This run uses the IHP SG13G2 PDK with a modified .lib file. The gates' delay, capacitance and power values were changed, so the results differ from those of the original IHP SG13G2. The other PDK files (.lef, .gds, wire RC) are unchanged.

==> config.mk <==
export PLATFORM = ihp-sg13g2
export DESIGN_NAME = hazard_scoreboard
export DESIGN_NICKNAME = d
export VERILOG_FILES = /design/src/rtl/hazard_scoreboard_pkg.sv /design/src/rtl/hazard_scoreboard_reg_mask_decode.sv /design/src/rtl/hazard_scoreboard.sv
export SDC_FILE = /design/constraint.sdc
export NUM_CORES = 1
export LEC_CHECK = 0
export ABC_AREA = 1
export BUFFER_PORTS_ARGS = -buffer_cell sg13g2_buf_2
export CAP_MARGIN = 20
export CORE_ASPECT_RATIO = 0.9
export CORE_MARGIN = 17
export CORE_UTILIZATION = 45
export DETAILED_ROUTE_END_ITERATION = 10
export LIB_FILES = /design/modified/sg13g2_stdcell_typ_1p20V_25C.lib
export PLACE_DENSITY = 0.66
export SLEW_MARGIN = 20
export SYNTH_ARGS = -nofsm -noshare
export SYNTH_HDL_FRONTEND = slang
export SYNTH_SLANG_ARGS = --single-unit
==> constraint.sdc <==
create_clock -name clk -period 2.9 [get_ports clk]
set_clock_uncertainty 0.15 [all_clocks]
set_input_delay 0.58 -clock clk [delete_from_list [all_inputs] [get_ports clk]]
set_output_delay 0.58 -clock clk [all_outputs]
set_load 0.01 [all_outputs]
==> src/rtl/hazard_scoreboard_pkg.sv <==
// Shared encodings for the hazard unit: instruction fields, opcodes, register and pipe masks.
// Pipe mask bit order is PC, IF/ID, ID/EX from LSB. Register field order is RS, RT, RD.
package hazard_scoreboard_pkg;
  localparam int INST_WIDTH         = 32;
  localparam int OPC_W              = 6;
  localparam int OPC_LSB            = 26;
  localparam int REG_FIELD_W        = 5;
  localparam int NUM_REG_FIELDS     = 3;
  localparam int NUM_PIPE_MASKS     = 3;
  localparam int HAZARD_MAX_LATENCY = 7;

  localparam logic [NUM_PIPE_MASKS-1:0] PIPE_REG_PC    = 3'b001;
  localparam logic [NUM_PIPE_MASKS-1:0] PIPE_REG_IF_ID = 3'b010;
  localparam logic [NUM_PIPE_MASKS-1:0] PIPE_REG_ID_EX = 3'b100;

  localparam logic [NUM_REG_FIELDS-1:0] REG_MASK_NONE = 3'b000;
  localparam logic [NUM_REG_FIELDS-1:0] REG_MASK_RS   = 3'b001;
  localparam logic [NUM_REG_FIELDS-1:0] REG_MASK_RT   = 3'b010;
  localparam logic [NUM_REG_FIELDS-1:0] REG_MASK_RD   = 3'b100;

  // 00xxxx is the register ALU class, 01xxxx the immediate ALU class, 11xxxx is reserved.
  localparam logic [OPC_W-1:0] OP_CODE_ALU_R = 6'b00_0000;
  localparam logic [OPC_W-1:0] OP_CODE_ALU_I = 6'b01_0000;
  localparam logic [OPC_W-1:0] OP_CODE_NOP   = 6'b10_0000;
  localparam logic [OPC_W-1:0] OP_CODE_JR    = 6'b10_0001;
  localparam logic [OPC_W-1:0] OP_CODE_LW    = 6'b10_0010;
  localparam logic [OPC_W-1:0] OP_CODE_SW    = 6'b10_0011;
  localparam logic [OPC_W-1:0] OP_CODE_LA    = 6'b10_0100;
  localparam logic [OPC_W-1:0] OP_CODE_SA    = 6'b10_0101;

  typedef struct packed {
    logic [NUM_REG_FIELDS-1:0] src;
    logic [NUM_REG_FIELDS-1:0] dst;
    logic                      is_load;
  } slot_mask_t;

  function automatic logic [REG_FIELD_W-1:0] reg_field(input logic [INST_WIDTH-1:0] ins,
                                                       input int f);
    return ins[21 - f*REG_FIELD_W +: REG_FIELD_W];
  endfunction
endpackage

==> src/rtl/hazard_scoreboard_reg_mask_decode.sv <==
// Opcode to source/destination register-field masks for one bundle slot; purely combinational.
// Invalid slots decode to empty masks so they never take part in hazard checks.
module reg_mask_decode
  import hazard_scoreboard_pkg::*;
(
  input  logic [OPC_W-1:0] opcode,
  input  logic             slot_vld,
  output slot_mask_t       mask
);

  always_comb begin
    mask = '0;
    if (slot_vld) begin
      case (opcode[5:4])
        2'b00: begin
          mask.src = REG_MASK_RS | REG_MASK_RT;
          mask.dst = REG_MASK_RD;
        end
        2'b01: begin
          mask.src = REG_MASK_RS;
          mask.dst = REG_MASK_RT;
        end
        2'b10: begin
          case (opcode)
            OP_CODE_JR: mask.src = REG_MASK_RS;
            OP_CODE_LW: begin
              mask.src     = REG_MASK_RS;
              mask.dst     = REG_MASK_RT;
              mask.is_load = 1'b1;
            end
            OP_CODE_SW: mask.src = REG_MASK_RS | REG_MASK_RT;
            OP_CODE_LA: mask.dst = REG_MASK_RT;
            OP_CODE_SA: mask.src = REG_MASK_RT;
            default:    mask.dst = REG_MASK_NONE;
          endcase
        end
        default: mask.src = REG_MASK_NONE;
      endcase
    end
  end

endmodule

==> src/rtl/hazard_scoreboard.sv <==
// N-wide load-use / intra-bundle hazard unit: combinational issue point and stall/flush masks from a per-register load scoreboard.
// Optional perf counters are built only when HAZARD_PERF_EN is defined; otherwise the counter ports are tied to 0.
module hazard_scoreboard
  import hazard_scoreboard_pkg::*;
#(
  parameter int ISSUE_WIDTH  = 2,
  parameter int NUM_REGS     = 32,
  parameter int LOAD_LATENCY = 1,
  parameter int CNT_W        = 3
) (
  input  logic                                     clk,
  input  logic                                     reset,
  input  logic [ISSUE_WIDTH*INST_WIDTH-1:0]        instr,
  input  logic [ISSUE_WIDTH-1:0]                   instr_valid,
  input  logic                                     kill,
  output logic [ISSUE_WIDTH-1:0]                   issue_mask,
  output logic [ISSUE_WIDTH*NUM_PIPE_MASKS-1:0]    stall,
  output logic [ISSUE_WIDTH*NUM_PIPE_MASKS-1:0]    flush,
  output logic [31:0]                              load_stall_cnt,
  output logic [31:0]                              split_stall_cnt
);

  slot_mask_t             slot_mask [ISSUE_WIDTH];
  logic [REG_FIELD_W-1:0] regs      [ISSUE_WIDTH][NUM_REG_FIELDS];
  logic [CNT_W-1:0]       cnt_q     [NUM_REGS];
  logic [CNT_W-1:0]       cnt_d     [NUM_REGS];
  logic [ISSUE_WIDTH-1:0] hazard;
  logic [ISSUE_WIDTH-1:0] issue_ok;
  logic                   blocked;
  logic                   unused_ins;

  for (genvar i = 0; i < ISSUE_WIDTH; i++) begin : g_dec
    reg_mask_decode u_dec (
      .opcode   (instr[i*INST_WIDTH + OPC_LSB +: OPC_W]),
      .slot_vld (instr_valid[i]),
      .mask     (slot_mask[i])
    );
  end

  always_comb begin
    unused_ins = 1'b0;
    for (int k = 0; k < ISSUE_WIDTH; k++) begin
      unused_ins = unused_ins ^ (^instr[k*INST_WIDTH +: 11]);
      for (int f = 0; f < NUM_REG_FIELDS; f++) begin
        regs[k][f] = reg_field(instr[k*INST_WIDTH +: INST_WIDTH], f);
      end
    end
  end

  // A field that is a source or destination hazards against the scoreboard and against any older slot's destination.
  always_comb begin
    hazard = '0;
    for (int k = 0; k < ISSUE_WIDTH; k++) begin
      for (int f = 0; f < NUM_REG_FIELDS; f++) begin
        if ((slot_mask[k].src[f] || slot_mask[k].dst[f]) && regs[k][f] != '0) begin
          if (cnt_q[regs[k][f]] != '0) hazard[k] = 1'b1;
          for (int j = 0; j < k; j++) begin
            for (int g = 0; g < NUM_REG_FIELDS; g++) begin
              if (slot_mask[j].dst[g] && regs[j][g] == regs[k][f]) hazard[k] = 1'b1;
            end
          end
        end
      end
    end
  end

  always_comb begin
    blocked  = 1'b0;
    issue_ok = '0;
    for (int k = 0; k < ISSUE_WIDTH; k++) begin
      blocked     = blocked | hazard[k];
      issue_ok[k] = !blocked;
    end
    issue_mask = kill ? '0 : (issue_ok & instr_valid);
    stall = '0;
    flush = '0;
    if (!kill && (|hazard)) begin
      for (int k = 0; k < ISSUE_WIDTH; k++) begin
        stall[k*NUM_PIPE_MASKS +: NUM_PIPE_MASKS] = issue_ok[k] ? PIPE_REG_PC
                                                               : (PIPE_REG_PC | PIPE_REG_IF_ID);
        flush[k*NUM_PIPE_MASKS +: NUM_PIPE_MASKS] = issue_ok[k] ? PIPE_REG_IF_ID : PIPE_REG_ID_EX;
      end
    end
  end

  // A freshly issued load overrides the decrement of the same register.
  always_comb begin
    for (int r = 0; r < NUM_REGS; r++) begin
      cnt_d[r] = (cnt_q[r] != '0) ? cnt_q[r] - CNT_W'(1) : '0;
    end
    for (int k = 0; k < ISSUE_WIDTH; k++) begin
      if (issue_mask[k] && slot_mask[k].is_load && regs[k][1] != '0) begin
        cnt_d[regs[k][1]] = CNT_W'(LOAD_LATENCY);
      end
    end
  end

  always_ff @(posedge clk or posedge reset) begin
    if (reset) begin
      for (int r = 0; r < NUM_REGS; r++) cnt_q[r] <= '0;
    end else begin
      cnt_q <= cnt_d;
    end
  end

`ifdef HAZARD_PERF_EN
  logic [31:0] load_stall_cnt_q, load_stall_cnt_d;
  logic [31:0] split_stall_cnt_q, split_stall_cnt_d;

  always_comb begin
    load_stall_cnt_d  = load_stall_cnt_q;
    split_stall_cnt_d = split_stall_cnt_q;
    if (!kill && hazard[0] && instr_valid[0] && load_stall_cnt_q != '1) begin
      load_stall_cnt_d = load_stall_cnt_q + 32'd1;
    end
    if (!kill && !hazard[0] && (|hazard) && split_stall_cnt_q != '1) begin
      split_stall_cnt_d = split_stall_cnt_q + 32'd1;
    end
  end

  always_ff @(posedge clk or posedge reset) begin
    if (reset) begin
      load_stall_cnt_q  <= '0;
      split_stall_cnt_q <= '0;
    end else begin
      load_stall_cnt_q  <= load_stall_cnt_d;
      split_stall_cnt_q <= split_stall_cnt_d;
    end
  end

  assign load_stall_cnt  = load_stall_cnt_q;
  assign split_stall_cnt = split_stall_cnt_q;
`else
  assign load_stall_cnt  = '0;
  assign split_stall_cnt = '0;
`endif

endmodule

==> ihp-sg13g2_excerpts/config.mk <==
# Some lines of ihp-sg13g2/config.mk
# The design's config.mk overrides what is set with ?=.
export DONT_USE_CELLS += \
sg13g2_lgcp_1 \
sg13g2_sighold \
sg13g2_slgcp_1 \
sg13g2_dfrbp_2
export IO_PLACER_V ?= Metal2
export IO_PLACER_H ?= Metal3
export CORE_MARGIN ?= 17.5
export PLACE_DENSITY ?= 0.65
export MIN_ROUTING_LAYER    ?= Metal2
export MAX_ROUTING_LAYER    ?= Metal5
==> ihp-sg13g2_excerpts/tech.lef <==
# Some lines of ihp-sg13g2/lef/sg13g2_tech.lef
LAYER Metal1
  TYPE ROUTING ;
  DIRECTION HORIZONTAL ;
  PITCH 0.42 ;
  WIDTH 0.16 ;
END Metal1
LAYER Metal2
  TYPE ROUTING ;
  DIRECTION VERTICAL ;
  PITCH 0.48 ;
  WIDTH 0.20 ;
END Metal2
LAYER Metal3
  TYPE ROUTING ;
  DIRECTION HORIZONTAL ;
  PITCH 0.42 ;
  WIDTH 0.20 ;
END Metal3
LAYER Metal4
  TYPE ROUTING ;
  DIRECTION VERTICAL ;
  PITCH 0.48 ;
  WIDTH 0.20 ;
END Metal4
LAYER Metal5
  TYPE ROUTING ;
  DIRECTION HORIZONTAL ;
  PITCH 0.42 ;
  WIDTH 0.20 ;
END Metal5
# Some lines of ihp-sg13g2/lef/sg13g2_stdcell.lef
SITE CoreSite
  CLASS CORE ;
  SIZE 0.48 BY 3.78 ;
END CoreSite
==> ihp-sg13g2_excerpts/setRC.tcl <==
# Some lines of ihp-sg13g2/setRC.tcl
# kohm/um and pF/um, for estimates until the routed wires are extracted.
set_layer_rc -layer Metal2 -resistance 2.53519E-03 -capacitance 1.69121E-04
set_layer_rc -layer Metal3 -resistance 1.54329E-03 -capacitance 1.82832E-04
set_layer_rc -layer Metal4 -resistance 6.31424E-04 -capacitance 1.66454E-04
set_layer_rc -layer Metal5 -resistance 6.84051E-04 -capacitance 8.57431E-05
set_wire_rc -signal -resistance 2.07259E-03 -capacitance 1.73072E-04
set_wire_rc -clock -resistance 2.48603E-03 -capacitance 1.44812E-04
==> ihp-sg13g2_excerpts/modified/cells.lib <==
/* modified .lib (not the original values) */
/* An excerpt, not the whole library; the values are the modified ones that the flow read. It holds,
   for a selection of cell families, the type with the most instances after synthesis of run 1. It
   also covers part of the worst setup path after layout of run 1. Some of that path's arcs have
   their delay table, with only the index points near the path's slews and loads. The other tables
   are samples, cut to their first index points. Everything else is left out. */
/* /design/modified/sg13g2_stdcell_typ_1p20V_25C.lib (modified) */
library (sg13g2_stdcell_typ_1p20V_25C) {
  delay_model : table_lookup;
  capacitive_load_unit (1,pf);
  leakage_power_unit : "1pW";
  time_unit : "1ns";
  voltage_unit : "1V";
  input_threshold_pct_fall : 50;
  input_threshold_pct_rise : 50;
  nom_voltage : 1.2;
  output_threshold_pct_fall : 50;
  output_threshold_pct_rise : 50;
  slew_lower_threshold_pct_fall : 20;
  slew_lower_threshold_pct_rise : 20;
  slew_upper_threshold_pct_fall : 80;
  slew_upper_threshold_pct_rise : 80;
  power_lut_template (POWER_7x7ds1) {
    variable_1 : input_transition_time;
    variable_2 : total_output_net_capacitance;
  }
  lu_table_template (TIMING_DELAY_7x7ds1) {
    variable_1 : input_net_transition;
    variable_2 : total_output_net_capacitance;
  }
  power_lut_template (passive_POWER_7x1ds1) {
    variable_1 : input_transition_time;
  }
  cell (sg13g2_a21oi_1) {
    area : 9.072;
    cell_leakage_power : 131.649;
    pin (Y) {
      direction : "output";
      function : "!((A1*A2)+B1)";
      timing () {
        related_pin : "A1";
        timing_sense : negative_unate;
        timing_type : combinational;
        cell_rise (TIMING_DELAY_7x7ds1) {
          index_1 ("0.0186, 0.0966");
          index_2 ("0.001, 0.0234");
          values ( \
            "0.0511321, 0.194786", \
            "0.0791861, 0.230167" \
          );
        }
      }
    }
    pin (A1) {
      direction : "input";
      capacitance : 0.00250155;
      rise_capacitance : 0.00247831;
      fall_capacitance : 0.00252479;
    }
    pin (A2) {
      direction : "input";
      capacitance : 0.00253108;
      rise_capacitance : 0.00256953;
      fall_capacitance : 0.00249262;
    }
    pin (B1) {
      direction : "input";
      capacitance : 0.00238898;
      rise_capacitance : 0.0024475;
      fall_capacitance : 0.00233047;
    }
  }
  cell (sg13g2_and3_1) {
    area : 12.7008;
    cell_leakage_power : 280.124;
    pin (X) {
      direction : "output";
      function : "(A*B*C)";
      timing () {
        related_pin : "C";
        timing_sense : positive_unate;
        timing_type : combinational;
        cell_fall (TIMING_DELAY_7x7ds1) {
          index_1 ("0.0186, 0.0966, 0.174");
          index_2 ("0.001, 0.0234");
          values ( \
            "0.0511524, 0.0945779", \
            "0.0796225, 0.12358", \
            "0.0989173, 0.143892" \
          );
        }
      }
    }
    pin (A) {
      direction : "input";
      capacitance : 0.00230751;
      rise_capacitance : 0.00230103;
      fall_capacitance : 0.00231398;
    }
    pin (B) {
      direction : "input";
      capacitance : 0.00228811;
      rise_capacitance : 0.00232644;
      fall_capacitance : 0.00224978;
    }
    pin (C) {
      direction : "input";
      capacitance : 0.00229546;
      rise_capacitance : 0.00234472;
      fall_capacitance : 0.0022462;
    }
  }
  cell (sg13g2_buf_1) {
    area : 7.2576;
    cell_leakage_power : 120.246;
    pin (X) {
      direction : "output";
      function : "A";
    }
    pin (A) {
      direction : "input";
      capacitance : 0.00187861;
      rise_capacitance : 0.00190297;
      fall_capacitance : 0.00185426;
    }
  }
  cell (sg13g2_buf_2) {
    area : 9.072;
    pin (X) {
      direction : "output";
      function : "A";
      timing () {
        related_pin : "A";
        timing_sense : positive_unate;
        timing_type : combinational;
        cell_rise (TIMING_DELAY_7x7ds1) {
          index_1 ("0.0186, 0.0966");
          index_2 ("0.001, 0.0468");
          values ( \
            "0.0493401, 0.111058", \
            "0.0822874, 0.144956" \
          );
        }
      }
    }
    pin (A) {
      direction : "input";
      capacitance : 0.00217399;
      rise_capacitance : 0.00221029;
      fall_capacitance : 0.00213768;
    }
  }
  cell (sg13g2_dfrbpq_1) {
    area : 48.9888;
    cell_leakage_power : 643.25;
    pin (Q) {
      direction : "output";
      function : "IQ";
      timing () {
        related_pin : "CLK";
        timing_sense : non_unate;
        timing_type : rising_edge;
        cell_rise (TIMING_DELAY_7x7ds1) {
          index_1 ("0.0186, 0.0966, 0.174");
          index_2 ("0.001, 0.0234");
          values ( \
            "0.165691, 0.234849", \
            "0.205516, 0.275284", \
            "0.232725, 0.302365" \
          );
        }
      }
    }
    pin (CLK) {
      direction : "input";
      capacitance : 0.00246502;
      rise_capacitance : 0.00264272;
      fall_capacitance : 0.00225769;
      internal_power () {
        rise_power (passive_POWER_7x1ds1) {
          index_1 ("0.0186, 0.0966, 0.174");
          values ( \
            "0.0138085, 0.0133256, 0.0133586" \
          );
        }
      }
    }
    pin (D) {
      direction : "input";
      capacitance : 0.00126346;
      rise_capacitance : 0.00125448;
      fall_capacitance : 0.00127245;
    }
    pin (RESET_B) {
      direction : "input";
      capacitance : 0.00452713;
      rise_capacitance : 0.00453597;
      fall_capacitance : 0.00451976;
    }
    ff (IQ,IQN) {
      clear : "RESET_B'";
      clocked_on : "CLK";
      next_state : "D";
    }
  }
  cell (sg13g2_inv_1) {
    area : 5.4432;
    cell_leakage_power : 82.5342;
    pin (Y) {
      direction : "output";
      function : "!(A)";
      timing () {
        related_pin : "A";
        timing_sense : negative_unate;
        timing_type : combinational;
        cell_rise (TIMING_DELAY_7x7ds1) {
          index_1 ("0.0186, 0.0966");
          index_2 ("0.001, 0.0234, 0.039");
          values ( \
            "0.0201534, 0.083199, 0.125574", \
            "0.0390367, 0.124831, 0.168895" \
          );
        }
      }
      internal_power () {
        related_pin : "A";
        rise_power (POWER_7x7ds1) {
          index_1 ("0.0186, 0.0966, 0.174");
          index_2 ("0.001, 0.0234, 0.039");
          values ( \
            "0.00203462, 0.00261639, 0.00260839", \
            "0.00203401, 0.00229254, 0.00239526", \
            "0.00227988, 0.0022179, 0.00227996" \
          );
        }
      }
    }
    pin (A) {
      direction : "input";
      capacitance : 0.00295347;
      rise_capacitance : 0.00300678;
      fall_capacitance : 0.00290018;
    }
  }
  cell (sg13g2_nand2_1) {
    area : 7.2576;
    cell_leakage_power : 92.62;
    pin (Y) {
      direction : "output";
      function : "!(A*B)";
      timing () {
        related_pin : "A";
        timing_sense : negative_unate;
        timing_type : combinational;
        cell_rise (TIMING_DELAY_7x7ds1) {
          index_1 ("0.0186, 0.0966");
          index_2 ("0.001, 0.0234, 0.039");
          values ( \
            "0.0181744, 0.0694882, 0.104077", \
            "0.0349645, 0.10361, 0.139433" \
          );
        }
      }
      internal_power () {
        related_pin : "B";
        rise_power (POWER_7x7ds1) {
          index_1 ("0.0186, 0.0966");
          index_2 ("0.001, 0.0234");
          values ( \
            "0.00289641, 0.00311548", \
            "0.00266989, 0.00291335" \
          );
        }
      }
    }
    pin (A) {
      direction : "input";
      capacitance : 0.00282821;
      rise_capacitance : 0.00286909;
      fall_capacitance : 0.00278734;
    }
    pin (B) {
      direction : "input";
      capacitance : 0.00291856;
      rise_capacitance : 0.00303411;
      fall_capacitance : 0.002803;
    }
  }
  cell (sg13g2_nand3_1) {
    area : 9.072;
    pin (Y) {
      direction : "output";
      function : "!(A*B*C)";
      timing () {
        related_pin : "B";
        timing_sense : negative_unate;
        timing_type : combinational;
        cell_rise (TIMING_DELAY_7x7ds1) {
          index_1 ("0.0186, 0.0966, 0.174");
          index_2 ("0.001, 0.0234");
          values ( \
            "0.0236298, 0.0744762", \
            "0.0456376, 0.109138", \
            "0.0577042, 0.137124" \
          );
        }
      }
    }
    pin (A) {
      direction : "input";
      capacitance : 0.00282217;
      rise_capacitance : 0.00285743;
      fall_capacitance : 0.00278692;
    }
    pin (B) {
      direction : "input";
      capacitance : 0.0029493;
      rise_capacitance : 0.00305261;
      fall_capacitance : 0.00284599;
    }
    pin (C) {
      direction : "input";
      capacitance : 0.00291959;
      rise_capacitance : 0.00303825;
      fall_capacitance : 0.00280093;
    }
  }
  cell (sg13g2_nor2_1) {
    area : 7.2576;
    cell_leakage_power : 84.582;
    pin (Y) {
      direction : "output";
      function : "!(A+B)";
      timing () {
        related_pin : "B";
        timing_sense : negative_unate;
        timing_type : combinational;
        cell_rise (TIMING_DELAY_7x7ds1) {
          index_1 ("0.0186, 0.0966, 0.174");
          index_2 ("0.001, 0.0234, 0.039, 0.0648");
          values ( \
            "0.0326082, 0.154453, 0.237339, 0.373688", \
            "0.0536528, 0.186933, 0.269911, 0.406785", \
            "0.0650203, 0.217533, 0.301695, 0.438504" \
          );
        }
      }
    }
    pin (A) {
      direction : "input";
      capacitance : 0.00304068;
      rise_capacitance : 0.00301218;
      fall_capacitance : 0.00306918;
    }
    pin (B) {
      direction : "input";
      capacitance : 0.00291906;
      rise_capacitance : 0.00299277;
      fall_capacitance : 0.00284534;
    }
  }
  cell (sg13g2_o21ai_1) {
    area : 9.072;
    cell_leakage_power : 248.214;
    pin (Y) {
      direction : "output";
      function : "!((A1+A2)*B1)";
      timing () {
        related_pin : "A1";
        timing_sense : negative_unate;
        timing_type : combinational;
        cell_rise (TIMING_DELAY_7x7ds1) {
          index_1 ("0.0186, 0.0966");
          index_2 ("0.001, 0.0234");
          values ( \
            "0.0648363, 0.216918", \
            "0.0924879, 0.248351" \
          );
        }
      }
    }
    pin (A1) {
      direction : "input";
      capacitance : 0.00296696;
      rise_capacitance : 0.00304848;
      fall_capacitance : 0.00288545;
    }
    pin (A2) {
      direction : "input";
      capacitance : 0.00293973;
      rise_capacitance : 0.00310424;
      fall_capacitance : 0.00277522;
    }
    pin (B1) {
      direction : "input";
      capacitance : 0.00282447;
      rise_capacitance : 0.00290367;
      fall_capacitance : 0.00274528;
    }
  }
  cell (sg13g2_tielo) {
    area : 7.2576;
    cell_leakage_power : 64.7898;
    pin (L_LO) {
      direction : "output";
      function : "0";
    }
  }
  cell (sg13g2_xnor2_1) {
    area : 14.5152;
    cell_leakage_power : 385.639;
    pin (Y) {
      direction : "output";
      function : "!(A^B)";
      timing () {
        related_pin : "A";
        timing_sense : non_unate;
        timing_type : combinational;
        cell_rise (TIMING_DELAY_7x7ds1) {
          index_1 ("0.0186, 0.0966, 0.174");
          index_2 ("0.001, 0.0234, 0.039");
          values ( \
            "0.042429, 0.145404, 0.215551", \
            "0.0639115, 0.170495, 0.240926", \
            "0.0772568, 0.192166, 0.263206" \
          );
        }
      }
    }
    pin (A) {
      direction : "input";
      capacitance : 0.0059591;
      rise_capacitance : 0.00599428;
      fall_capacitance : 0.00592392;
    }
    pin (B) {
      direction : "input";
      capacitance : 0.00539361;
      rise_capacitance : 0.00541619;
      fall_capacitance : 0.00537103;
    }
  }
}
# results with the modified .lib
# --- Word-level counts from Yosys, hierarchy flattened ---
# Index checks and enable logic that the tools add are counted.
word_totals:
  register_bits: 96
  latch_bits: 0
  mem_bits_rw: 0
  mem_bits_ro: 0
  input_bits: 69
  mem_count: 0
classes:
  n_addsub: 32
  n_mul: 0
  div: 0
  magnitude_cmp: 8
  eq_ne: 23
  n_shift: 0
  mux: 98
  bitwise: 14
  reduce_logical: 82
ops:
  columns: ["operator", "count"]
  rows:
  - ["2-to-1 mux 96 bit", 2]
  - ["2-to-1 mux 3 bit", 48]
  - ["AND 64 bit", 2]
  - ["NOT 64 bit", 2]
  - ["nonzero test 3 bit", 38]
  - ["subtractor 3 x 1 -> 3 bit, second input constant", 32]
  - ["binary-select mux 3 bit (select 5 bit)", 6]
  - ["bitwise OR 32 bit", 2]
  - ["== test 6 bit, second input constant", 10]
  - ["== test 5 bit", 9]
  - [">= comparator 6 bit, second input constant", 6]
  - ["NOT 5 -> 6 bit", 6]
  - ["demux 3 bit (select 5 bit)", 2]
  - ["nonzero test 5 bit", 6]
  - ["2-to-1 mux 1 bit", 25]
  - ["one-hot mux 2 bit (3 select lines)", 4]
  - ["logical AND 1 bit", 22]
  - ["one-hot mux 3 bit (3 select lines)", 2]
  - ["2-to-1 mux 7 bit", 2]
  - ["less-than comparator 6 x 1 -> 1 bit, second input constant", 2]
  - ["2-to-1 mux 2 bit", 5]
  - ["OR reduction 2 bit", 5]
  - ["logical OR 1 bit", 6]
  - ["2-to-1 mux 6 bit", 1]
  - ["7 further kinds", 12]

# --- Depth between registers and ports, before layout ---
# Gate-level depths: netlist of run 1.
logic_depth:
  ltp_word: 29
  ltp_mapped: 21

# --- Cells and area by module ---
# From an unflattened synthesis of run 1, not the netlist that was laid out.
unflattened:
  hier_cells: 1421
  area_unflattened_um2: 16772.2
modules_own_cells:
  columns: ["mod", "n_inst", "cells_each", "area_each_um2", "seq_area_each_um2"]
  rows:
  - ["hazard_scoreboard", 1, 1361, 16311.3, 4702.9]
  - ["reg_mask_decode", 2, 30, 230.4, 0.0]

# --- Worst setup path after synthesis of run 1 ---
# No wires, ideal clock.
synth_timing:
  path_kind: "input to output"
  start: "in instr[21]"
  end: "out issue_mask[1]"
  arrival_ps: 1532
  t_required_ps: 2170
  slack_ps: 638
  stages: 17
  cell_sequence: "buf_16 nor2_2 inv_4 nor2_1 nor2_1 nand2_1 nand2_2 nand2_2 nand2_2 inv_2 nand2_2 nand2_2 inv_2 nor2_2 nand2_2 nor3_2 buf_8"
synth_between:
  elab_chain_cells: 20
synth_rtl:
  columns: ["item", "line_no", "text"]
  rows:
  - ["start, declared", "hazard_scoreboard.sv:13", "input logic [ISSUE_WIDTH*INST_WIDTH-1:0] instr,"]
  - ["== test 5 bit", "hazard_scoreboard.sv:59", "if (slot_mask[j].dst[g] && regs[j][g] == regs[k][f]) hazard[k] = 1'b1;"]
  - ["logical AND 1 bit", "hazard_scoreboard.sv:59", null]
  - ["2-to-1 mux 1 bit (3 in series)", "hazard_scoreboard.sv:59", null]
  - ["2-to-1 mux 1 bit", "hazard_scoreboard.sv:55", "if ((slot_mask[k].src[f] || slot_mask[k].dst[f]) && regs[k][f] != '0) begin"]
  - ["2-to-1 mux 1 bit", "hazard_scoreboard.sv:56", "if (cnt_q[regs[k][f]] != '0) hazard[k] = 1'b1;"]
  - ["2-to-1 mux 1 bit (3 in series)", "hazard_scoreboard.sv:59", null]
  - ["2-to-1 mux 1 bit", "hazard_scoreboard.sv:55", null]
  - ["2-to-1 mux 1 bit", "hazard_scoreboard.sv:56", null]
  - ["2-to-1 mux 1 bit (3 in series)", "hazard_scoreboard.sv:59", null]
  - ["2-to-1 mux 1 bit", "hazard_scoreboard.sv:55", null]
  - ["bitwise OR 1 bit *", "hazard_scoreboard.sv:71", "blocked = blocked | hazard[k];"]
  - ["logical NOT 1 bit *", "hazard_scoreboard.sv:72", "issue_ok[k] = !blocked;"]
  - ["AND 2 bit *", "hazard_scoreboard.sv:74", "issue_mask = kill ? '0 : (issue_ok & instr_valid);"]
  - ["2-to-1 mux 2 bit *", "hazard_scoreboard.sv:74", null]
  - ["end, declared", "hazard_scoreboard.sv:16", "output logic [ISSUE_WIDTH-1:0] issue_mask,"]
# Mark *: on every way between the ends. The rest lies on a longest branch, timed or not. The select of a mux whose other input is x is not followed.

# --- Final worst setup path of run 1 ---
layout_timing:
  start: "in instr[53]"
  end: "out flush[1]"
layout_between:
  elab_chain_cells: 23
layout_rtl:
  columns: ["item", "line_no", "text"]
  rows:
  - ["NOT 5 -> 6 bit (not written as such)", "hazard_scoreboard.sv:56", null]
  - ["binary-select mux 3 bit (select 5 bit)", "hazard_scoreboard.sv:56", null]
  - ["2-to-1 mux 3 bit (not written as such) (2 in series)", "hazard_scoreboard.sv:56", null]
  - ["nonzero test 3 bit", "hazard_scoreboard.sv:56", null]
  - ["2-to-1 mux 1 bit", "hazard_scoreboard.sv:56", null]
  - ["2-to-1 mux 1 bit (3 in series)", "hazard_scoreboard.sv:59", null]
  - ["2-to-1 mux 1 bit *", "hazard_scoreboard.sv:55", null]
  - ["2-to-1 mux 1 bit", "hazard_scoreboard.sv:56", null]
  - ["2-to-1 mux 1 bit (3 in series)", "hazard_scoreboard.sv:59", null]
  - ["2-to-1 mux 1 bit *", "hazard_scoreboard.sv:55", null]
  - ["2-to-1 mux 1 bit", "hazard_scoreboard.sv:56", null]
  - ["2-to-1 mux 1 bit (3 in series)", "hazard_scoreboard.sv:59", null]
  - ["2-to-1 mux 1 bit *", "hazard_scoreboard.sv:55", null]
  - ["OR reduction 2 bit *", "hazard_scoreboard.sv:77", "if (!kill && (|hazard)) begin"]
  - ["logical AND 1 bit *", "hazard_scoreboard.sv:77", null]
  - ["2-to-1 mux 6 bit *", "hazard_scoreboard.sv:77", null]
  - ["end, declared", "hazard_scoreboard.sv:18", "output logic [ISSUE_WIDTH*NUM_PIPE_MASKS-1:0] flush,"]
# Marked as above.

# --- Cells and area after synthesis of run 1, for the excerpt's cell types ---
synth_cells_by_type:
  columns: ["cell_type", "count", "total_area_um2"]
  rows:
  - ["nand2_1", 338, 2453.1]
  - ["inv_1", 125, 680.4]
  - ["dfrbpq_1", 96, 4702.9]
  - ["nand3_1", 86, 780.2]
  - ["buf_1", 82, 595.1]
  - ["nor2_1", 74, 537.1]
  - ["o21ai_1", 71, 644.1]
  - ["a21oi_1", 29, 263.1]
  - ["buf_2", 29, 263.1]
  - ["xnor2_1", 14, 203.2]
  - ["and3_1", 12, 152.4]
  - ["tielo", 1, 7.3]
  - ["types not in the excerpt (21)", 287, 3155.2]
  - ["all cells", 1244, 14437.2]

# --- Slew, load and delay along the final worst setup path of run 1 ---
# Loads are pin plus wire capacitance. Wire resistance can move a delay away from a plain table lookup.
layout_launch:
  path_kind: "input to output"
  input_arrival_ns: 0.5800
layout_arcs:
  columns: ["cell_type", "pins", "edges", "wire_delay_in_ns", "input_transition_ns", "fanout", "load_pF", "cell_delay_ns", "out_arrival_ns"]
  rows:
  - ["buf_2", "A -> X", "fall -> fall", 0.0000, 0.0001, 7, 0.0361, 0.0872, 0.6672]
  - ["nor2_1", "B -> Y", "fall -> rise", 0.0004, 0.0588, 7, 0.0550, 0.3381, 1.0057]
  - ["buf_1", "A -> X", "rise -> rise", 0.0013, 0.4214, 3, 0.0131, 0.1614, 1.1684]
  - ["nand2_1", "B -> Y", "rise -> fall", 0.0001, 0.0618, 1, 0.0038, 0.0489, 1.2173]
  - ["and3_1", "C -> X", "fall -> fall", 0.0000, 0.0375, 1, 0.0046, 0.0651, 1.2824]
  - ["nand2b_1", "B -> Y", "fall -> rise", 0.0000, 0.0198, 1, 0.0066, 0.0341, 1.3166]
  - ["nand3_1", "A -> Y", "rise -> fall", 0.0001, 0.0318, 1, 0.0040, 0.0531, 1.3698]
  - ["nand2_1", "B -> Y", "fall -> rise", 0.0000, 0.0476, 1, 0.0109, 0.0536, 1.4235]
  - ["nand2_1", "A -> Y", "rise -> fall", 0.0002, 0.0480, 1, 0.0036, 0.0404, 1.4642]
  - ["nand3_1", "B -> Y", "fall -> rise", 0.0000, 0.0300, 1, 0.0098, 0.0474, 1.5115]
  - ["nand2_1", "A -> Y", "rise -> fall", 0.0002, 0.0454, 1, 0.0038, 0.0405, 1.5522]
  - ["nand2_1", "A -> Y", "fall -> rise", 0.0000, 0.0366, 2, 0.0142, 0.0546, 1.6068]
  - ["nor2_1", "A -> Y", "rise -> fall", 0.0002, 0.0567, 1, 0.0035, 0.0412, 1.6481]
  - ["nor2_1", "B -> Y", "fall -> rise", 0.0000, 0.0264, 5, 0.0153, 0.1132, 1.7613]
  - ["and2_1", "A -> X", "rise -> rise", 0.0001, 0.1290, 1, 0.0030, 0.0840, 1.8455]
  - ["buf_2", "A -> X", "rise -> rise", 0.0000, 0.0220, 1, 0.0143, 0.0685, 1.9140]
layout_capture:
  arrival_ns: 1.9143
  t_required_ns: 2.1700
  slack_ns: 0.2557

# results with the modified .lib
==> results of run 1 <==
cell usage in the layout, fill, tap and decap left out, types with 9 or more instances in the layout:
cell      instances
nor3_1           45
buf_2            56
buf_16           16
xnor2_1          14
nor2_2           21
nor2_1           74
nand4_1          37
nor2b_1          37
nand2_1         338
nand3_1          86
a21oi_1          29
and3_1           12
tielo            69
o21ai_1          71
nor3_2            9
nand2b_1         23
dfrbpq_1         96
inv_2            44
nand2_2          14
inv_1           125
buf_1            42
where the power goes:
part / switching, mW / internal (mW) / total (mW)
Sequential: 0.00135 / 2.25 / 2.25
Clock: 0.349 / 1.09 / 1.44
Combinational: 0.199 / 0.106 / 0.305
area by class of cell:
| cell class | count | area [um^2] | area share |
|---|---|---|---|
| multi-input cells | 837 | 7265 | 0.4814 |
| inverters | 174 | 1061 | 0.07033 |
| flip-flops and latches | 96 | 4703 | 0.3116 |
| clock buffers | 17 | 749.3 | 0.04965 |
| tie cells | 69 | 500.8 | 0.03318 |
| repair buffers | 98 | 812.9 | 0.05386 |
metrics by stage:
step | std cells | total power [mW] | util | hold WS, ns
3_5_place_dp | 1274 | 2.563 | 0.4583 | 0.1178
4_1_cts | 1291 | 4.010 | 0.4823 | 0.1251
5_1_grt | 1291 | 4.104 | 0.4823 | 0.1354
3_3_place_gp | 1274 | 2.561 | 0.4583 | 0.1183
6_report | 1291 | 3.996 | 0.4823 | 0.1214
2_1_floorplan | 1312 | 2.530 | - | 0.1035
worst register-to-register path, stage delays in order (launching register included):
cell      delay [ns]
dfrbpq_1        0.18
inv_2           0.06
nand3_1         0.39
nand2_1         0.07
nor2b_1         0.10
nand2b_1        0.05
nand2_1         0.03
nand2_1         0.04
nand2_1         0.03
nor2b_1         0.03
nand2_1         0.07
nand2_2         0.05
nor2_2          0.11
nand2_2         0.06
nor3_2          0.09
buf_1           0.18
buf_1           0.18
buf_1           0.14
nand4_1         0.11
nand2_1         0.05
kinds of logic after synthesis:
kind of cell / Yosys count
other: 1
flip-flops: 96
AND/OR/NAND/NOR: 709
buffers and inverters: 310
XOR/XNOR: 21
AO/OA/AOI/OAI: 107
path summary, 6_finish.rpt:
path                       cells past startpoint  slack (ns)         to      start
max reg2reg                                   19        0.60  cnt_q[45]  cnt_q[51]
min                                            1        0.12  cnt_q[93]  cnt_q[93]
max in group asynchronous                      5        1.44   cnt_q[2]      reset
min reg2reg                                    1        0.12  cnt_q[93]  cnt_q[93]
max                                           16        0.26   flush[1]  instr[53]
min in group asynchronous                      2        0.53  cnt_q[16]      reset
layer usage:
layer / global-route usage / vias to the layer above / share of wire
Metal1: - / 3916 / -
Metal3: 0.1793 / 250 / 0.49
Metal4: 0.002658 / 12 / 0.053
Metal5: 0 / - / 0.0041
Metal2: 0.2208 / 3420 / 0.46
==> impl_metrics.toml, run 1 <==
[finish]
fillers = 1935
area_delta_synth_final_pct = 4.537
diodes = 0
final_area_mm2 = 0.01509
largest_reg_flops = 96
largestRegisters = "cnt_q (96)"
drive_gt1_frac = 0.1309
regMostFlops = "cnt_q"
nNetsFinal = 1362

[power]
worst_ir_drop_vdd_v = 0.01858
p_leak_nw = 1221
p_per_area_mw_per_mm2 = 264.8

[worst_setup_path]
crit_required_ns = 2.17
endpoint_kind = "primary output"
cp_slowest_cell = "nor2_1"
critPathBufInv = 3
crit_arrival_ns = 1.91
max_stage_delay_ns = 0.34
path_max_fanout = 7
crit_path_frequent_cell = "nand2_1"
worst_setup_path_start_kind = "input port"
cp_cell_sequence = "buf_2 > nor2_1 > buf_1 > nand2_1 > and3_1 > nand2b_1 > nand3_1 > nand2_1 > nand2_1 > nand3_1 > nand2_1 > nand2_1 > nor2_1 > nor2_1 > and2_1 > buf_2"
cpLargestDelayFamily = "simple AND/OR/NAND/NOR gates"
crit_type = "in -> out"

[drt]
drt_wl_total_um = 34110
dr.pass1.iters = 5
routedWlPerCell_um = 26.42
drt_iter0_markers = 429
vias = 7598
wl_metal3_um = 16540
metal4_length_um = 1813
viasPerCell = 5.885
drc = 0
ant_nets = 0
metal2Wirelength_um = 15610

[global_routing]
overflow = 0
grt_pass1_vias = 7470
antenna_found_initial = 0
grt.total_usage = 0.09984
grt_pass1_wl_um = 51440
grt_max_degree = 17

[synth]
ys.flop_type = "dfrbpq_1"
yosys-top-cells-area = "dfrbpq_1 33%, nand2_1 17%, nand3_1 5.4%"
synth.most_common_cell = "nand2_1"
syn_inst = 1244
synth_mux_area_frac = 0
synth_top_cell_area_share = 0.3258
synth_xor_area_frac = 0.02111
synth-simple-area-share = 0.4122
synth_seq_area_share = 0.3258
synth_cell_type_count = 33
ys_top_cells_by_count = "338 x nand2_1, 125 x inv_1, 96 x dfrbpq_1"
synth-seq-cells = 96
synth_area_mm2 = 0.01444
netlist.top_cell.by_area = "dfrbpq_1"
syn_avg_cell_area_um2 = 11.61
ys_warn_count = 1
synth_compound_area_frac = 0.06988
synth_comb_area_leader = "simple AND/OR/NAND/NOR gates"

[cts]
cts.clk_slew.worst_paths_ns = 0.02
htree_levels = 4
post-cts-setup-buffers = 0
cts_buffer_depth = 2
cts.sinks = 96
ctsResizeCount = 0
ctsRootBufferMaster = "buf_8"
postCtsHoldBufs = 0
clock_latency_ns = 0.24
cts_buffers = 17
cts_tree = "done"

[outcome]
status = "complete, but fails checks"
violations = "fanout limit"

[floorplanning]
start_util = 0.4613
rows = 44
die_area_mm2 = 0.04544
fp.dieW_um = 222.8
coreArea_mm2 = 0.03129
well_tap_count = 0
die_h_um = 203.9
ios = 147

[sta]
period_needed_ns = 2.644
relSlewSlack = 0.8098
drv_fanout = 1
worst_pin_slew_ns = 0.4770
rsz0062_at_grt = "false"
hold_viol_final = 0
fin_tns_setup_ns = 0
max_freq_mhz = 378.2
slew_violations = 0
setup_viol = 0
setup_slack_ns = 0.2557
finalCritPeriodShare = 0.9118

[place]
io_buffers = 55
place_hpwl_um = 27390
place_area_mm2 = 0.01434
dp_slack_ns = 0.2901
place.gp.congestion = 0.5342

[worst_hold_path]
hp-class = "reg -> reg"

[flow_run]
drv_cap = 0
Power figures use the tool's default switching activity.
==> run 2: changes to the inputs <==
Settings changed: BUFFER_PORTS_ARGS -buffer_cell sg13g2_buf_2 to -buffer_cell sg13g2_buf_1, CORE_MARGIN 17 to unset.
# results with the modified .lib
==> impl_metrics.toml, run 2 (synthesis gave the netlist of run 1 again) <==
[cts]
cts_tree = "done"
ctsResizeCount = 0
cts.clk_slew.worst_paths_ns = 0.02
clock_latency_ns = 0.24
ctsRootBufferMaster = "buf_8"
cts.sinks = 96
htree_levels = 4
cts_buffer_depth = 2
cts_buffers = 17
post-cts-setup-buffers = 0
postCtsHoldBufs = 0

[drt]
dr.pass1.iters = 5
drt_iter0_markers = 452
ant_nets = 0
routedWlPerCell_um = 26.29
viasPerCell = 5.967
drc = 0
vias = 7733
drt_wl_total_um = 34070

[finish]
area_delta_synth_final_pct = 4.110
final_cell_mix = "338 x nand2_1, 125 x inv_1, 101 x buf_1"
largest_reg_flops = 96
final_area_mm2 = 0.01503
final_common_cell = "nand2_1"
regMostFlops = "cnt_q"
nNetsFinal = 1367
final_core_util = 0.4803
diodes = 0
drive_gt1_frac = 0.08873
largestRegisters = "cnt_q (96)"
fillers = 1970

[global_routing]
grt_use_metal3 = 0.1664
grt_max_degree = 17
grt_pass1_wl_um = 50900
use_metal2 = 0.2266
grt_pass1_vias = 7435
gr-max-usage-layer = "Metal2"
overflow = 0
antenna_found_initial = 0
grt.total_usage = 0.09717
use_metal4 = 0.0006750

[sta]
period_needed_ns = 2.683
finalCritPeriodShare = 0.9253
rsz0062_at_grt = "false"
relSlewSlack = 0.8168
setup_viol = 0
fin_tns_setup_ns = 0
max_freq_mhz = 372.7
slew_violations = 0
worst_pin_slew_ns = 0.4595
hold_viol_final = 0
drv_fanout = 1

[place]
place.gp.congestion = 0.5340
place_area_mm2 = 0.01428
io_buffers = 55
place_hpwl_um = 27360

[worst_hold_path]
hp-class = "reg -> reg"

[floorplanning]
start_util = 0.4613
coreArea_mm2 = 0.03129
ios = 147
well_tap_count = 0
die_h_um = 204.9
fp.dieW_um = 223.8
rows = 44
die_area_mm2 = 0.04586

[worst_setup_path]
crit_arrival_ns = 1.95
crit_type = "in -> out"
worst_setup_path_start_kind = "input port"
endpoint_kind = "primary output"
crit_path_frequent_cell = "nand2_1"
crit_required_ns = 2.17
cp_cell_sequence = "buf_1 > nor2_1 > buf_1 > inv_1 > o21ai_1 > inv_1 > nand2_1 > nand3_1 > nand2_1 > nand2_1 > nand3_1 > nand2_1 > nand2_1 > nor2_1 > nor2_1 > and2_1 > buf_1"
ff2ff_setup_slack_ns = 0.60
cp_slowest_cell = "nor2_1"
max_stage_delay_ns = 0.22
path_max_fanout = 8

[outcome]
status = "complete, but fails checks"
violations = "fanout limit"

[power]
worst_ir_drop_vdd_v = 0.01206
power_mw = 3.985
p_leak_nw = 1215
p_per_area_mw_per_mm2 = 265.1

[flow_run]
drv_cap = 0
==> run 2: path summary, 6_finish.rpt <==
path / endpoint / cells past startpoint / from
max in group asynchronous: cnt_q[70] / 5 / reset
worst min-delay path: cnt_q[93] / 1 / cnt_q[93]
min in group asynchronous: cnt_q[94] / 2 / reset
worst max-delay path: flush[1] / 17 / instr[53]
worst max register to register: cnt_q[60] / 18 / cnt_q[49]
worst min register to register: cnt_q[93] / 1 / cnt_q[93]
==> run 2: through the flow <==
step	setup WS (ns)	std cells	hold slack, ns
detailed placement	0.2426	1279	0.1222
global placement	0.2481	1279	0.1184
CTS	0.2402	1296	0.1298
finish	0.2165	1296	0.1233
floorplan	0.4840	1312	0.1035
global route	0.07467	1296	0.1477
==> run 2: routing by layer <==
layer	vias to the layer above	routed length (um)	part of all wire
Metal1	3931	-	-
Metal5	-	153	0.0045
Metal4	13	1551	0.046
Metal2	3525	16520	0.48
Metal3	264	15850	0.47
==> run 2: critical path, delay by kind of cell <==
kind                   cells  cell delay [ns]
buffers and inverters      5             0.49
AOI/OAI and AO/OA          1             0.09
and+or+nand+nor           11             0.81
==> run 2: report_power, final <==
group          total, mW  switching, mW  internal [mW]
logic              0.299          0.203         0.0961
clock network       1.43          0.343           1.09
registers           2.25        0.00135           2.25
total               3.98          0.547           3.44
==> run 2: layout make-up <==
| type | instances | area (um^2) | area share |
|---|---|---|---|
| multi-input cells | 837 | 7265 | 0.4833 |
| flip-flops and latches | 96 | 4703 | 0.3129 |
| inverters | 174 | 1061 | 0.07062 |
| repair buffers | 103 | 751.2 | 0.04998 |
| clock buffers | 17 | 749.3 | 0.04986 |
| tie cells | 69 | 500.8 | 0.03332 |
==> run 3: changes to the inputs <==
Settings changed: CORE_UTILIZATION 45 to 30, HOLD_SLACK_MARGIN set to 0.15, PLACE_DENSITY 0.66 to unset.
# results with the modified .lib
==> impl_metrics.toml, run 3 (synthesis gave the netlist of run 1 again) <==
[outcome]
status = "complete, but fails checks"
violations = "fanout limit"

[worst_hold_path]
hp-class = "reg -> reg"
holdPathStages = 2

[sta]
period_needed_ns = 2.695
max_freq_mhz = 371.0
rsz0062_at_grt = "false"
slew_violations = 0
finalCritPeriodShare = 0.9294
drv_fanout = 1
setup_viol = 0
relSlewSlack = 0.8112
fin_tns_setup_ns = 0
worst_pin_slew_ns = 0.4733
hold_viol_final = 0

[worst_setup_path]
crit_required_ns = 2.17
crit_arrival_ns = 1.97
cp.depth = 16
critPathBufInv = 4
cp_slowest_cell = "nor3_1"
cpLargestDelayFamily = "simple AND/OR/NAND/NOR gates"
ff2ff_setup_slack_ns = 0.34
crit_path_frequent_cell = "nor2_1"
endpoint_kind = "primary output"
cp_cell_sequence = "buf_1 > inv_1 > nor3_1 > inv_1 > nor3_1 > nand3_1 > and2_1 > nand2_1 > nor2_1 > nand2b_1 > nand2_1 > nand2_2 > nor2_1 > nor2_1 > and2_1 > buf_1"
crit_type = "in -> out"
max_stage_delay_ns = 0.25
worstRegToRegCells = 23
worst_setup_path_start_kind = "input port"
path_max_fanout = 5

[finish]
final_common_cell = "nand2_1"
nNetsFinal = 1415
diodes = 0
regMostFlops = "cnt_q"
final_cell_mix = "337 x nand2_1, 125 x inv_1, 110 x buf_1"
stdcell_count = 1344
largest_reg_flops = 96
final_area_mm2 = 0.01562
largestRegisters = "cnt_q (96)"
area_delta_synth_final_pct = 8.194
drive_gt1_frac = 0.09821

[floorplanning]
ios = 147
rows = 54
well_tap_count = 0
fp.dieW_um = 266.2
coreArea_mm2 = 0.04713
die_area_mm2 = 0.06473
die_h_um = 243.1
start_util = 0.3063

[place]
io_buffers = 55
placedCellCount = 1276
place_hpwl_um = 28660
place_area_mm2 = 0.01427
place.gp.congestion = 0.5667

[global_routing]
overflow = 0
grt_pass1_vias = 7578
grt_max_degree = 17
antenna_found_initial = 0
grt_pass1_wl_um = 53760
grt.total_usage = 0.07400

[cts]
ctsRootBufferMaster = "buf_8"
cts_buffer_depth = 2
htree_levels = 4
cts.clk_slew.worst_paths_ns = 0.02
cts_tree = "done"
cts_buffers = 17
clock_latency_ns = 0.25
cts.sinks = 96

[drt]
routedWlPerCell_um = 27.46
viasPerCell = 5.885
drt_iter0_markers = 446
ant_nets = 0
drt_wl_total_um = 36910
vias = 7910
drc = 0
dr.pass1.iters = 5

[power]
p_leak_nw = 2289
worst_ir_drop_vdd_v = 0.009009
p_per_area_mw_per_mm2 = 257.8

[flow_run]
drv_cap = 0
## run 3: changes by cell type in the layout (fill, tap and decap cells not counted)
cell | previous run | this run
nand2_1 | 338 | 337
buf_2 | 2 | 18
dlygate4sd3_1 | 0 | 23
nand2_2 | 14 | 15
buf_1 | 101 | 110
## run 3: per-layer routing
layer   GRT usage  wire length [um]
Metal3     0.1350             18040
Metal2     0.1617             17120
Metal4   0.001063              1711
Metal5          0                34
## run 3: area by class of cell
type,count,area [um^2]
fill,3208,31510
multi-input combinational,837,7268
sequential,96,4703
timing repair buffer,151,1337
inverter,174,1061
clock buffer,17,749.3
tie,69,500.8
## run 3: stage by stage
step / power (mW) / utilization / setup slack [ns] / hold WS (ns)
after global placement: 2.556 / 0.3027 / 0.2637 / 0.1177
after CTS: 4.029 / 0.3259 / 0.003935 / 0.1504
after detailed placement: 2.559 / 0.3027 / 0.2262 / 0.1211
final: 4.026 / 0.3314 / 0.2047 / 0.1434
after global routing: 4.120 / 0.3314 / 0.07374 / 0.1678
after floorplan: 2.530 / - / 0.4840 / 0.1035
## run 3: worst paths after layout
kind / from / endpoint
max in group asynchronous: reset / cnt_q[79]
hold / removal: cnt_q[77] / cnt_q[77]
setup / recovery: instr_valid[0] / flush[1]
setup reg to reg: cnt_q[50] / cnt_q[60]
hold reg to reg: cnt_q[77] / cnt_q[77]
min in group asynchronous: reset / cnt_q[19]
## run 3: timing repair
item,4_1_cts,5_1_grt
gates resized for setup,0,2
setup endpoints to repair,0,18
hold endpoints to repair,27,4
hold buffers,21,2
setup buffers,0,28
## run 3: power by group
group          switching [mW]  total [mW]  internal (mW)
Sequential            0.00129        2.25           2.25
Combinational           0.207       0.306         0.0988
Clock                   0.376        1.47           1.09
## run 3: tightest hold or removal path, stage by stage (launching register included)
cell      delay (ns)
dfrbpq_1        0.18
inv_1           0.04
a21oi_1         0.03
